<file path="config.mk">
export PLATFORM = ihp-sg13g2
export DESIGN_NAME = lattice_stream_out_flat
export DESIGN_NICKNAME = d
export VERILOG_FILES = /design/src/rtl/lattice_stream_out_if.sv /design/src/rtl/lattice_stream_out.sv /design/src/flat_wrapper.sv
export SDC_FILE = /design/constraint.sdc
export NUM_CORES = 1
export LEC_CHECK = 0
export BUFFER_PORTS_ARGS = -buffer_cell sg13g2_buf_1
export CAP_MARGIN = 20
export CELL_PAD_IN_SITES_DETAIL_PLACEMENT = 1
export CELL_PAD_IN_SITES_GLOBAL_PLACEMENT = 1
export CORE_MARGIN = 24
export CORE_UTILIZATION = 30
export CTS_BUF_LIST = sg13g2_buf_2
export DETAILED_ROUTE_END_ITERATION = 8
export PLACE_DENSITY = 0.57
export SLEW_MARGIN = 20
export SYNTH_ARGS = -nofsm -noshare
export SYNTH_HDL_FRONTEND = slang
export SYNTH_SLANG_ARGS = --single-unit
</file>
<file path="constraint.sdc">
create_clock -name m00_axis_aclk -period 1.3 [get_ports m00_axis_aclk]
set_input_delay 0.195 -clock m00_axis_aclk [delete_from_list [all_inputs] [get_ports m00_axis_aclk]]
set_output_delay 0.195 -clock m00_axis_aclk [all_outputs]
set_load 0.02 [all_outputs]
</file>
<file path="src/rtl/lattice_stream_out_if.sv">
// AXI4-Stream bundle for the lattice write-back stream.
// Master drives the beat, slave drives tready.
interface lattice_stream_out_if #(
    parameter int DATA_WIDTH = 16
);
    localparam int TW = 9 * DATA_WIDTH;

    logic          tvalid;
    logic          tready;
    logic [TW-1:0] tdata;
    logic [TW/8-1:0] tstrb;
    logic          tlast;

    modport master (
        output tvalid,
        output tdata,
        output tstrb,
        output tlast,
        input  tready
    );

    modport slave (
        input  tvalid,
        input  tdata,
        input  tstrb,
        input  tlast,
        output tready
    );
endinterface

</file>
<file path="src/rtl/lattice_stream_out.sv">
// Streams 9 lattice-direction words per pixel out of BRAM as AXIS beats.
// Optional LATTICE_STREAM_OUT_CHECKSUM_EN adds an XOR checksum output.
module lattice_stream_out #(
    parameter int DATA_WIDTH    = 16,
    parameter int DEPTH         = 2500,
    parameter int ADDRESS_WIDTH = 12
) (
    input  logic                     m00_axis_aclk,
    input  logic                     m00_axis_aresetn,
    input  logic                     start,
    output logic                     busy,
    output logic                     done,
    output logic                     rd_en,
    output logic [ADDRESS_WIDTH-1:0] rd_addr,
    input  logic [DATA_WIDTH-1:0]    n_rd,
    input  logic [DATA_WIDTH-1:0]    null_rd,
    input  logic [DATA_WIDTH-1:0]    ne_rd,
    input  logic [DATA_WIDTH-1:0]    e_rd,
    input  logic [DATA_WIDTH-1:0]    se_rd,
    input  logic [DATA_WIDTH-1:0]    s_rd,
    input  logic [DATA_WIDTH-1:0]    sw_rd,
    input  logic [DATA_WIDTH-1:0]    w_rd,
    input  logic [DATA_WIDTH-1:0]    nw_rd,
`ifdef LATTICE_STREAM_OUT_CHECKSUM_EN
    output logic [DATA_WIDTH-1:0]    checksum,
`endif
    lattice_stream_out_if.master     m00_axis
);
    localparam int TW = 9 * DATA_WIDTH;
    localparam int CW = ADDRESS_WIDTH + 1;

    typedef enum logic [1:0] {
        IDLE,
        STREAM,
        DRAIN
    } state_t;

    state_t          state;
    state_t          state_nx;
    logic [CW-1:0]   issued;
    logic [CW-1:0]   beat;
    logic [1:0]      count;
    logic            in_flight;
    logic [TW-1:0]   buf_q [2];
    logic            head;
    logic            tail;
    logic            pop;
    logic            push;
    logic            accept;
    logic            last_pop;
    logic [2:0]      occ;
    logic [TW-1:0]   lanes;

    assign lanes = {nw_rd, w_rd, sw_rd, s_rd, se_rd,
                    e_rd, ne_rd, null_rd, n_rd};

    assign push     = in_flight;
    assign pop      = m00_axis.tvalid & m00_axis.tready;
    assign accept   = (state == IDLE) & start;
    assign last_pop = pop & m00_axis.tlast;
    assign busy     = (state != IDLE);

    assign m00_axis.tvalid = (count != 2'd0);
    assign m00_axis.tdata  = buf_q[head];
    assign m00_axis.tstrb  = '1;
    assign m00_axis.tlast  = m00_axis.tvalid &
                             (beat == CW'(DEPTH - 1));

    // Credit rule: never let buffered plus in-flight reads exceed two.
    assign occ   = {1'b0, count} + {2'b00, in_flight};
    assign rd_en = (state == STREAM) &
                   (issued < CW'(DEPTH)) &
                   (occ < (3'd2 + {2'b00, pop}));

    assign rd_addr = (issued >= CW'(DEPTH)) ?
                     ADDRESS_WIDTH'(DEPTH - 1) :
                     issued[ADDRESS_WIDTH-1:0];

    // State register.
    always_ff @(posedge m00_axis_aclk or negedge m00_axis_aresetn) begin
        if (!m00_axis_aresetn) begin
            state <= IDLE;
        end else begin
            state <= state_nx;
        end
    end

    // Next-state: issue until all reads sent, then drain to tlast.
    always_comb begin
        state_nx = state;
        unique case (state)
            IDLE: begin
                if (start) state_nx = STREAM;
            end
            STREAM: begin
                if (last_pop) begin
                    state_nx = IDLE;
                end else if (issued == CW'(DEPTH)) begin
                    state_nx = DRAIN;
                end
            end
            DRAIN: begin
                if (last_pop) state_nx = IDLE;
            end
            default: state_nx = IDLE;
        endcase
    end

    // Read issue, beat counting and the completion pulse.
    always_ff @(posedge m00_axis_aclk or negedge m00_axis_aresetn) begin
        if (!m00_axis_aresetn) begin
            issued    <= '0;
            beat      <= '0;
            in_flight <= 1'b0;
            done      <= 1'b0;
        end else begin
            in_flight <= rd_en;
            done      <= last_pop;
            if (accept) begin
                issued <= '0;
            end else if (rd_en) begin
                issued <= issued + 1'b1;
            end
            if (accept) begin
                beat <= '0;
            end else if (pop) begin
                beat <= beat + 1'b1;
            end
        end
    end

    // Two-entry FIFO: BRAM data lands in the tail, head drives tdata.
    always_ff @(posedge m00_axis_aclk or negedge m00_axis_aresetn) begin
        if (!m00_axis_aresetn) begin
            for (int i = 0; i < 2; i++) buf_q[i] <= '0;
            head  <= 1'b0;
            tail  <= 1'b0;
            count <= 2'd0;
        end else begin
            if (push) begin
                buf_q[tail] <= lanes;
                tail        <= ~tail;
            end
            if (pop) head <= ~head;
            unique case ({push, pop})
                2'b10:   count <= count + 2'd1;
                2'b01:   count <= count - 2'd1;
                default: count <= count;
            endcase
        end
    end

`ifdef LATTICE_STREAM_OUT_CHECKSUM_EN
    logic [DATA_WIDTH-1:0] fold;

    // XOR of the nine lanes of the beat at the head.
    always_comb begin
        fold = '0;
        for (int i = 0; i < 9; i++) begin
            fold = fold ^ m00_axis.tdata[i*DATA_WIDTH +: DATA_WIDTH];
        end
    end

    // Running checksum over every popped beat of the frame.
    always_ff @(posedge m00_axis_aclk or negedge m00_axis_aresetn) begin
        if (!m00_axis_aresetn) begin
            checksum <= '0;
        end else if (accept) begin
            checksum <= '0;
        end else if (pop) begin
            checksum <= checksum ^ fold;
        end
    end
`endif

endmodule

</file>
<file path="src/flat_wrapper.sv">
// flat-port wrapper written by rule: the top's interface ports become plain ports
module lattice_stream_out_flat 
#(
    parameter int DATA_WIDTH    = 16,
    parameter int DEPTH         = 2500,
    parameter int ADDRESS_WIDTH = 12
)
  (m00_axis_aclk, m00_axis_aresetn, start, busy, done, rd_en, rd_addr, n_rd, null_rd, ne_rd, e_rd, se_rd, s_rd, sw_rd, w_rd, nw_rd, m00_axis_tvalid, m00_axis_tdata, m00_axis_tstrb, m00_axis_tlast, m00_axis_tready);
  lattice_stream_out_if #(.DATA_WIDTH(DATA_WIDTH)) m00_axis_i ();
  input  logic m00_axis_aclk;
  input  logic m00_axis_aresetn;
  input  logic start;
  output logic busy;
  output logic done;
  output logic rd_en;
  output logic [ADDRESS_WIDTH-1:0] rd_addr;
  input  logic [DATA_WIDTH-1:0] n_rd;
  input  logic [DATA_WIDTH-1:0] null_rd;
  input  logic [DATA_WIDTH-1:0] ne_rd;
  input  logic [DATA_WIDTH-1:0] e_rd;
  input  logic [DATA_WIDTH-1:0] se_rd;
  input  logic [DATA_WIDTH-1:0] s_rd;
  input  logic [DATA_WIDTH-1:0] sw_rd;
  input  logic [DATA_WIDTH-1:0] w_rd;
  input  logic [DATA_WIDTH-1:0] nw_rd;
  output wire logic [$bits(m00_axis_i.tvalid)-1:0] m00_axis_tvalid;
  output wire logic [$bits(m00_axis_i.tdata)-1:0] m00_axis_tdata;
  output wire logic [$bits(m00_axis_i.tstrb)-1:0] m00_axis_tstrb;
  output wire logic [$bits(m00_axis_i.tlast)-1:0] m00_axis_tlast;
  input wire logic [$bits(m00_axis_i.tready)-1:0] m00_axis_tready;
  assign m00_axis_tvalid = m00_axis_i.tvalid;
  assign m00_axis_tdata = m00_axis_i.tdata;
  assign m00_axis_tstrb = m00_axis_i.tstrb;
  assign m00_axis_tlast = m00_axis_i.tlast;
  assign m00_axis_i.tready = m00_axis_tready;
  lattice_stream_out #(.DATA_WIDTH(DATA_WIDTH), .DEPTH(DEPTH), .ADDRESS_WIDTH(ADDRESS_WIDTH)) u_core (.m00_axis_aclk(m00_axis_aclk), .m00_axis_aresetn(m00_axis_aresetn), .start(start), .busy(busy), .done(done), .rd_en(rd_en), .rd_addr(rd_addr), .n_rd(n_rd), .null_rd(null_rd), .ne_rd(ne_rd), .e_rd(e_rd), .se_rd(se_rd), .s_rd(s_rd), .sw_rd(sw_rd), .w_rd(w_rd), .nw_rd(nw_rd), .m00_axis(m00_axis_i));
endmodule
</file>
==> results of run 1 <==
==> through the flow <==
step	total power, µW	setup TNS (ps)	cell area [µm²]
final	48800	-43440	36800
after global routing	51300	-75360	36800
after CTS	48000	-59050	36100
after detailed placement	38000	-387	29500
after global placement	37900	0	29500
after floorplan	32000	0	25900
==> kinds of logic (layout without fill, tap and decap cells) <==
logic type / after synthesis / after routing / synth area share [%]
compound gates: 27 / 27 / 1.07
xor+xnor: 17 / 17 / 0.957
buf+inv: 92 / 852 / 2.60
flops: 322 / 322 / 61.2
mux: 435 / 435 / 30.6
other cells: 1 / 18 / 0.0282
simple gates: 101 / 101 / 3.53
==> layer usage <==
metal	global-route usage [%]	routed length (µm)
Metal5	0	14
Metal3	11.5	28400
Metal4	0	158
Metal2	17.1	34700
==> cell usage after synthesis <==
library cell,number,area (µm²)
nand4_1,6,65.3
or3_1,1,12.7
nand2_1,15,109
nand3b_1,1,12.7
dfrbpq_1,322,15800
o21ai_1,8,72.6
nor3_2,1,16.3
nor2_1,31,225
buf_4,1,14.5
xor2_1,9,131
xnor2_1,8,116
nor2b_1,3,27.2
nand3_1,15,136
tiehi,1,7.26
inv_1,15,81.6
nor4_1,2,21.8
buf_1,63,457
buf_2,13,118
and2_1,9,81.6
and3_1,4,50.8
a221oi_1,1,14.5
nand2b_1,4,36.3
a21oi_1,11,99.8
nor4_2,1,21.8
mux2_1,435,7890
and4_1,4,58.1
or2_1,2,18.1
nor3_1,2,18.1
a21o_1,7,88.9
==> critical path: stages, from the launching register on <==
cell and delay, ps:
dfrbpq_2 200, nor3_2 130, nand4_1 150, buf_1 100, o21ai_1 80, buf_2 120
buf_1 80, and2_2 110, buf_8 80
==> state kept, by name (all words and copies together), names as in the netlist <==
| register | count |
|---|---|
| u_core.beat | 13 |
| u_core.count | 2 |
| u_core.tail | 1 |
| u_core.buf_q | 288 |
| u_core.state | 2 |
| u_core.done | 1 |
| u_core.issued | 13 |
| u_core.in_flight | 1 |
| u_core.head | 1 |
==> what timing repair did <==
item / in CTS / in global routing
pin swaps: 8 / 12
hold buffers: 147 / 0
hold endpoints to repair: 301 / 0
setup buffers: 40 / 36
setup endpoints to repair: 169 / 191
cloned: 0 / 0
resized for setup: 373 / 88
==> final cells by class <==
cell class	count	area (µm²)	share of cell area (%)
flip-flops and latches	322	15800	42.9
repair buffers	669	9970	27.1
multi-input cells	580	9460	25.7
clock buffers	113	1030	2.79
clock inverters	55	325	0.883
tie cells	18	131	0.355
inverters	15	85.3	0.232
==> final timing paths <==
| path | to | slack, ps | startpoint | depth (start not counted) |
|---|---|---|---|---|
| max | rd_en | -520 | u_core.issued[12] | 8 |
| min in group asynchronous | u_core.buf_q[265] | 370 | m00_axis_aresetn | 2 |
| max in group asynchronous | u_core.buf_q[262] | 350 | m00_axis_aresetn | 6 |
| min reg2reg | u_core.state[0] | 280 | u_core.state[1] | 1 |
| min | u_core.count[1] | 120 | m00_axis_tready | 5 |
| max reg2reg | u_core.issued[2] | -50 | u_core.issued[12] | 9 |
==> report_power, final <==
group / switching (µW) / total [µW] / internal, µW
sequential: 1600 / 21500 / 19900
clock: 2710 / 4560 / 1840
combinational: 8480 / 22800 / 14300
total: 12800 / 48800 / 36000
==> metrics.txt, run 1 <==
Cell Area, Synth=25800 µm²; register area share after synthesis=between 60% and 70%; failing checks=max-fanout violations, negative setup slack; post-route insts no fill=1772; dpl cells=roughly 1400; DRC errors left=0; Avg Inst Size Synth=approximately 26 µm²; CTS tree=done; Die Area=116000 µm²; outcome=finished with violations; Die H=approximately 340 µm; Filler Cells Inserted=5235; vias=10100; crit path DAT=1630 ps; H-tree level count=4; max-fanout violation count=1; Peak VDD IR=0.0205 V; Area growth, synth to finish=42.7%; commonest non-fill, non-tap cell in the layout=mux2_1; Hold WS=between 100 and 150 ps; DR vias/cell=approximately 5.7; final core occ=between 40 and 50%; PwrDens=1330 nW/µm²; Port-buffer cells=308; worst slack, placed=-57.6 ps; HP Class=input port to flop; setup violators final=160; DRT Pass-1 Iters=4; final setup skew=32.4 ps; Pleak=3.17 µW; #FFs+latches synth=322; fin worst setup slack=-522 ps; final wirelength=63300 µm; startpoint types=flop; Setup crit end kind=output port; initial antenna violation count=1; Routed Antenna Nets=0; Worst Path Required=1110 ps; f_max=549 MHz; Synth Warn #=1; io pins=327; cell count after synthesis=between 900 and 1000; CTS root buffer=buf_2; TritonCTS Buffers=99; count of cell types in the netlist=29; part of the cycle the worst path needs=140%; Num Clock Sinks=between 300 and 400; chip width=341 µm; Worst-Skew Late Latency=580 ps; # Max-Cap Violations=0; RSZ-0062 raised after global routing=yes; first-pass GRT wire length=93200 µm; kind of critical path=flop to output port; post-layout min period=1820 ps; diode count=0; maximum number of pins on one net before global-route repair=17; Final #Nets=between 1500 and 2000; Avg WL per Cell=35.7 µm; share of layout cells above drive strength 1=26.9%; num tapcells=0; clk slew on worst S/H paths=50 ps; max-slew violations=0; Initial Util=30.6%; routability cong.=between 0.5 and 0.6; commonest cells after routing, fill and taps aside=mux2_1, dfrbpq_1, buf_1; Tot GR Track Use=7.01%; number of global-route vias before repair=11900; Hold Vio Cnt, Final=0; Iter 0 DRT Violations=249; clk buf depth=3; worst slew pin tran=289 ps; worst-path maximum fanout=3; Detail Placement HPWL=46300 µm; core area=84100 µm²; max_slew headroom=88.5%; global route overflow=0; row count=76
No activity file was read; power rests on OpenSTA's default activity.
==> run 2, diff against run 1 <==
--- a/config.mk
+++ b/config.mk
@@ -14,6 +14,7 @@
 export CTS_BUF_LIST = sg13g2_buf_2
 export DETAILED_ROUTE_END_ITERATION = 8
 export PLACE_DENSITY = 0.57
+export RECOVER_POWER = 100
 export SLEW_MARGIN = 20
 export SYNTH_ARGS = -nofsm -noshare
 export SYNTH_HDL_FRONTEND = slang
==> constraint.sdc (replaced) <==
create_clock -name m00_axis_aclk -period 2.3 [get_ports m00_axis_aclk]
set_input_delay 0.345 -clock m00_axis_aclk [delete_from_list [all_inputs] [get_ports m00_axis_aclk]]
set_output_delay 0.345 -clock m00_axis_aclk [all_outputs]
set_load 0.02 [all_outputs]
==> run 2 against run 1 <==
The flow finishes with violations (max-fanout violations); clock skew is 6.9 ps higher; non-clock buffer count is 58 lower; total power is 52% lower; flip-flop and latch count stayed put; global-route usage is 0.24 points lower.
==> metrics.txt, run 2 (synthesis results as in run 1) <==
RSZ-0062 raised after global routing=no; DR vias/cell=5.69 (about the same); io pins=327 (unchanged); Hold Vio Cnt, Final=0 (unchanged); Regs by FF count=u_core.buf_q x288, u_core.beat x13, u_core.issued x13; CP max stage delay=230 ps (+30 ps); commonest cells after routing, fill and taps aside=buf_1, mux2_1, dfrbpq_1; Tot GR Track Use=6.77% (-0.24 points); Largest Register=u_core.buf_q; Crit path top cell by count=buf_1; core area=84100 µm² (unchanged); number of global-route vias before repair=11600 (-2.5%); dpl cells=1398 (-0.99%); part of the cycle the worst path needs=87.5%; Setup crit end kind=output port; Pleak=3.32 µW (+4.6%); crit path DAT=1670 ps (+40 ps); Avg WL per Cell=35.3 µm (-1.2%); clk slew on worst S/H paths=60 ps (about the same); Detail Placement HPWL=46600 µm (+0.60%); max_slew headroom=79.8% (-8.7 points); Die H=341 µm (unchanged); worst slew pin tran=507 ps (+218 ps); TritonCTS Buffers=99 (unchanged); first-pass GRT wire length=89800 µm (-3.7%); max-slew violations=0 (unchanged); kind of critical path=flop to output port; failing checks=max-fanout violations; Initial Util=30.6% (unchanged); number of flip-flops in the largest register=288 (unchanged); slowest CP cell=dfrbpq_1; Peak VDD IR=0.00568 V (-72%); Final #Nets=1795 (-3.1%); global route overflow=0 (unchanged); vias=9759 (-3.1%); post-layout min period=between 2000 and 2500 ps; DRC errors left=0 (unchanged); final wirelength=60600 µm (-4.3%); Setup TNS Final=0 ps (+43440 ps); # Max-Cap Violations=0 (unchanged); Filler Cells Inserted=5539 (+5.8%); commonest non-fill, non-tap cell in the layout=buf_1; CTS tree=done; CTS root buffer=buf_2; H-tree level count=4 (unchanged); chip width=341 µm (unchanged); highest routed layer=Metal5; maximum number of pins on one net before global-route repair=17 (unchanged); startpoint types=flop; row count=76 (unchanged); routability cong.=0.556 (-0.87%); Metal4 Wirelength=152 µm (-3.8%); final core occ=38.6% (-5.1 points); Iter 0 DRT Violations=309 (+24%); clk buf depth=3 (unchanged); PwrDens=724 nW/µm² (-45%); Worst-Skew Late Latency=590 ps (about the same); num tapcells=0 (unchanged); initial antenna violation count=1 (unchanged); Worst Reg2Reg Path Length in Cells=5 (-4); Num Clock Sinks=322 (unchanged); WL Metal3=28900 µm (+1.6%); HP Class=input port to async pin; setup violators final=0 (-100%); final setup skew=39.3 ps (+6.93 ps); Port-buffer cells=308 (unchanged); Metal2 WL=31500 µm (-9.2%); DRT Pass-1 Iters=4 (unchanged); outcome=finished with violations; share of layout cells above drive strength 1=8.05% (-19 points); worst-path maximum fanout=5 (+2); worst path cell trace=nor3_2, nand4_1, o21ai_1, buf_1, and2_1, buf_1; f_max=between 400 and 500 MHz; Area growth, synth to finish=25.9%; Worst Path Required=1960 ps (+850 ps); Routed Antenna Nets=0 (unchanged); max-fanout violation count=1 (unchanged); Die Area=116000 µm² (unchanged); diode count=0 (unchanged); post-route insts no fill=1715 (-3.2%)
==> run 2: worst paths after layout <==
| kind | from | end | slack, ps |
|---|---|---|---|
| max | u_core.issued[10] | rd_en | 290 |
| min | m00_axis_aresetn | u_core.buf_q[243] | 70 |
| max reg2reg | u_core.in_flight | u_core.buf_q[237] | 590 |
| min reg2reg | u_core.state[1] | u_core.state[0] | 290 |
| max in group asynchronous | m00_axis_aresetn | u_core.buf_q[66] | 1200 |
| min in group m00_axis_aclk | u_core.state[1] | u_core.state[0] | 290 |
==> run 2: power breakdown <==
part	total [µW]	internal (µW)	switching, µW
Clock	2590	1040	1540
Combinational	8730	4590	4130
Sequential	12200	11200	933
Total	23500	16900	6610
==> run 2: timing repair <==
item,4_1_cts,5_1_grt
hold buffers,144,2
setup endpoints to repair,0,78
endpoints found under the hold margin,287,3
resized for setup,0,1
setup buffers,0,2
==> run 2: layout make-up <==
cell class	instances	area, µm²	area share, %
Sequential cell	322	15800	48.6
Multi-Input combinational cell	580	9320	28.7
Timing Repair Buffer	611	5800	17.9
Clock buffer	113	1030	3.16
Clock inverter	56	336	1.03
Tie cell	18	131	0.402
Inverter	15	81.6	0.251
==> run 2: per-layer routing <==
metal	GRT usage, %	vias to the layer above
Metal3	11.8	19
Metal2	15.6	4622
Metal1	-	5116
Metal4	0	2
Metal5	0	-
==> run 2: critical path: cells and delay by family, from the launching register on <==
kind	cells	cell delay, ps
AOI/OAI and AO/OA	1	150
buffers and inverters	2	260
DFF	1	230
and+or+nand+nor	3	430
==> run 2: metrics by stage <==
step           cell area, µm²  hold WS [ps]  setup WS, ps  total power, µW
2_1_floorplan           25900           249           999            18100
3_3_place_gp            28800           263           614            21100
3_5_place_dp            28800           273           645            21200
6_report                32500          74.8           288            23500
5_1_grt                 32500         -34.7          10.6            24900
4_1_cts                 32600          2.18          23.6            23900
==> run 3, diff against run 2 <==
--- a/config.mk
+++ b/config.mk
@@ -9,12 +9,14 @@
 export CAP_MARGIN = 20
 export CELL_PAD_IN_SITES_DETAIL_PLACEMENT = 1
 export CELL_PAD_IN_SITES_GLOBAL_PLACEMENT = 1
-export CORE_MARGIN = 24
+export CORE_MARGIN = 20
 export CORE_UTILIZATION = 30
 export CTS_BUF_LIST = sg13g2_buf_2
 export DETAILED_ROUTE_END_ITERATION = 8
 export PLACE_DENSITY = 0.57
 export RECOVER_POWER = 100
+export REMOVE_ABC_BUFFERS = 1
+export SKIP_LAST_GASP = 1
 export SLEW_MARGIN = 20
 export SYNTH_ARGS = -nofsm -noshare
 export SYNTH_HDL_FRONTEND = slang
==> run 3 against run 2 <==
The flow still finishes with violations (max-fanout violations); global-route usage grew 0.27 points; largest cell class unchanged; sequential share of layout area grew 0.23 points; critical endpoint is now m00_axis_tdata[33]; critical path type unchanged; final cell count down 1.0%; routed wire length shrank 0.81%.
==> metrics.txt, run 3 (synthesis results as in run 1) <==
outcome=finished with violations; failing checks=max-fanout violations; initial antenna violation count=1 (unchanged); vias=9879 (+1.2%); clk slew on worst S/H paths=50 ps (about the same); CP max stage delay=290 ps (+60 ps); Worst Path Required=1960 ps (about the same); Largest Register=u_core.buf_q; row count=76 (unchanged); Final #Nets=1788 (-0.39%); sequential share of power=51.9% (about the same); clk buf depth=3 (unchanged); internal power=16800 µW (-0.42%); DRC errors left=0 (unchanged); maximum number of pins on one net before global-route repair=17 (unchanged); Pleak=3.32 µW (+0.18%); worst slew pin tran=527 ps (+19.9 ps); max-slew violations=0 (unchanged); num tapcells=0 (unchanged); CTS root buffer=buf_2; GR Metal2 Demand/Resource=16.4% (+0.78 points); part of the cycle the worst path needs=89.1% (+1.6 points); Initial Util=30.6% (unchanged); routability cong.=0.561 (+0.85%); Metal4 GRT Util=0% (unchanged); f_max=488 MHz (-1.8%); global route overflow=0 (unchanged); # Max-Cap Violations=0 (unchanged); grt peak-use layer=Metal2; Psw=6580 µW (-0.57%); number of flip-flops in the largest register=288 (unchanged); Filler Cells Inserted=5532 (-0.13%); RSZ-0062 raised after global routing=no; worst slack, placed=587 ps (-57.7 ps); H-tree level count=4 (unchanged); Iter 0 DRT Violations=273 (-12%); final wirelength=60100 µm (-0.81%); register area=15800 µm² (about the same); commonest non-fill, non-tap cell in the layout=buf_1; setup violators final=0 (unchanged); max-fanout violation count=1 (unchanged); Die Area=111000 µm² (-4.6%); slowest CP cell=dfrbpq_1; startpoint types=flop; Num Clock Sinks=322 (unchanged); Avg WL per Cell=35.4 µm (+0.24%); core area=84100 µm² (unchanged); area occupied by multi-input gates=9320 µm² (unchanged); HP Class=input port to async pin; worst-path maximum fanout=8 (+3); Routed Antenna Nets=0 (unchanged); Crit path top cell by count=buf_1; grt Metal3 use=12.1% (+0.35 points); share of layout cells above drive strength 1=7.72% (-0.33 points); final setup skew=34.4 ps (-4.91 ps); post-layout min period=2050 ps (+36.6 ps); Detail Placement HPWL=45400 µm (-2.7%); Peak VDD IR=0.00609 V (+7.3%); number of global-route vias before repair=11500 (-0.85%); max_slew headroom=79.0% (-0.79 points); DR vias/cell=5.82 (+2.3%); combinational share of power=37.2% (about the same); worst path cell trace=buf_2, buf_1, mux2_1, buf_1; TritonCTS Buffers=100 (+1.0%); fin worst setup slack=251 ps (-36.6 ps); Hold WS=151 ps (+76.5 ps); Regs by FF count=u_core.buf_q x288, u_core.beat x13, u_core.issued x13; first-pass GRT wire length=89400 µm (-0.43%); Area growth, synth to finish=25.3%; PwrDens=724 nW/µm² (about the same); Die H=333 µm (-2.3%); Worst-Skew Late Latency=560 ps (-30 ps); io pins=327 (unchanged); chip width=333 µm (-2.3%); Tot GR Track Use=7.04% (+0.27 points); CTS tree=done; DRT Pass-1 Iters=4 (unchanged); Port-buffer cells=308 (unchanged); kind of critical path=flop to output port; Net Sw Frac=28.1% (-0.030 points); diode count=0 (unchanged); Setup crit end kind=output port; clock share of power=10.9% (about the same); Hold Vio Cnt, Final=0 (unchanged); commonest cells after routing, fill and taps aside=buf_1, mux2_1, dfrbpq_1; crit path DAT=1700 ps (+30 ps)
-- run 3: worst paths after layout --
| check | startpoint | to | slack, ps | cells after the start |
|---|---|---|---|---|
| worst max-delay path | u_core.head | m00_axis_tdata[33] | 250 | 4 |
| worst min-delay path | m00_axis_aresetn | u_core.buf_q[147] | 150 | 1 |
| worst max register to register | u_core.in_flight | u_core.buf_q[248] | 470 | 5 |
| worst min register to register | u_core.state[1] | u_core.state[0] | 280 | 1 |
| max in group asynchronous | m00_axis_aresetn | u_core.buf_q[27] | 1260 | 4 |
| min in group m00_axis_aclk | u_core.state[1] | u_core.state[0] | 280 | 1 |
-- run 3: area by class of cell --
cell class	count	area share, %
repair buffers	603	17.7
clock buffers	113	3.17
inverters	15	0.253
flip-flops and latches	322	48.8
tie cells	18	0.404
clock inverters	46	0.842
multi-input cells	580	28.8
-- run 3: critical path: cells and delay by family (launching register included) --
kind | cells | cell delay, ps
buf+inv | 3 | 610
flops | 1 | 290
mux | 1 | 250
-- run 3: through the flow --
stage                     power [µW]  std cells  util (%)  cell area [µm²]  TNS, ps
final                          23400       1697      38.4            32300        0
after global placement         21000       1391      34.1            28700        0
after detailed placement       21000       1391      34.1            28700        0
after CTS                      23700       1693      38.5            32300        0
after global routing           24700       1697      38.4            32300        0
after floorplan                19000        935         -            25300  -768350
-- run 3: per-layer routing --
metal	wire (µm)	up-vias
Metal5	16	-
Metal4	97	2
Metal3	28800	28
Metal2	31200	4762
Metal1	-	5087
-- run 3: power by group through the flow --
| stage | clock network, µW | logic, µW | registers (µW) |
|---|---|---|---|
| after CTS | 2580 | 8940 | 12200 |
| after global routing | 2870 | 9440 | 12300 |
| after floorplan | 0 | 6980 | 12000 |
| final | 2550 | 8690 | 12100 |
| after global placement | 0 | 8720 | 12300 |
| after detailed placement | 0 | 8740 | 12300 |
-- run 3: repair_timing --
item | CTS | global route
setup buffers | 0 | 1
endpoints found under the hold margin | 283 | 5
setup endpoints to repair | 0 | 9
hold buffers | 143 | 3
resized for setup | 0 | 1
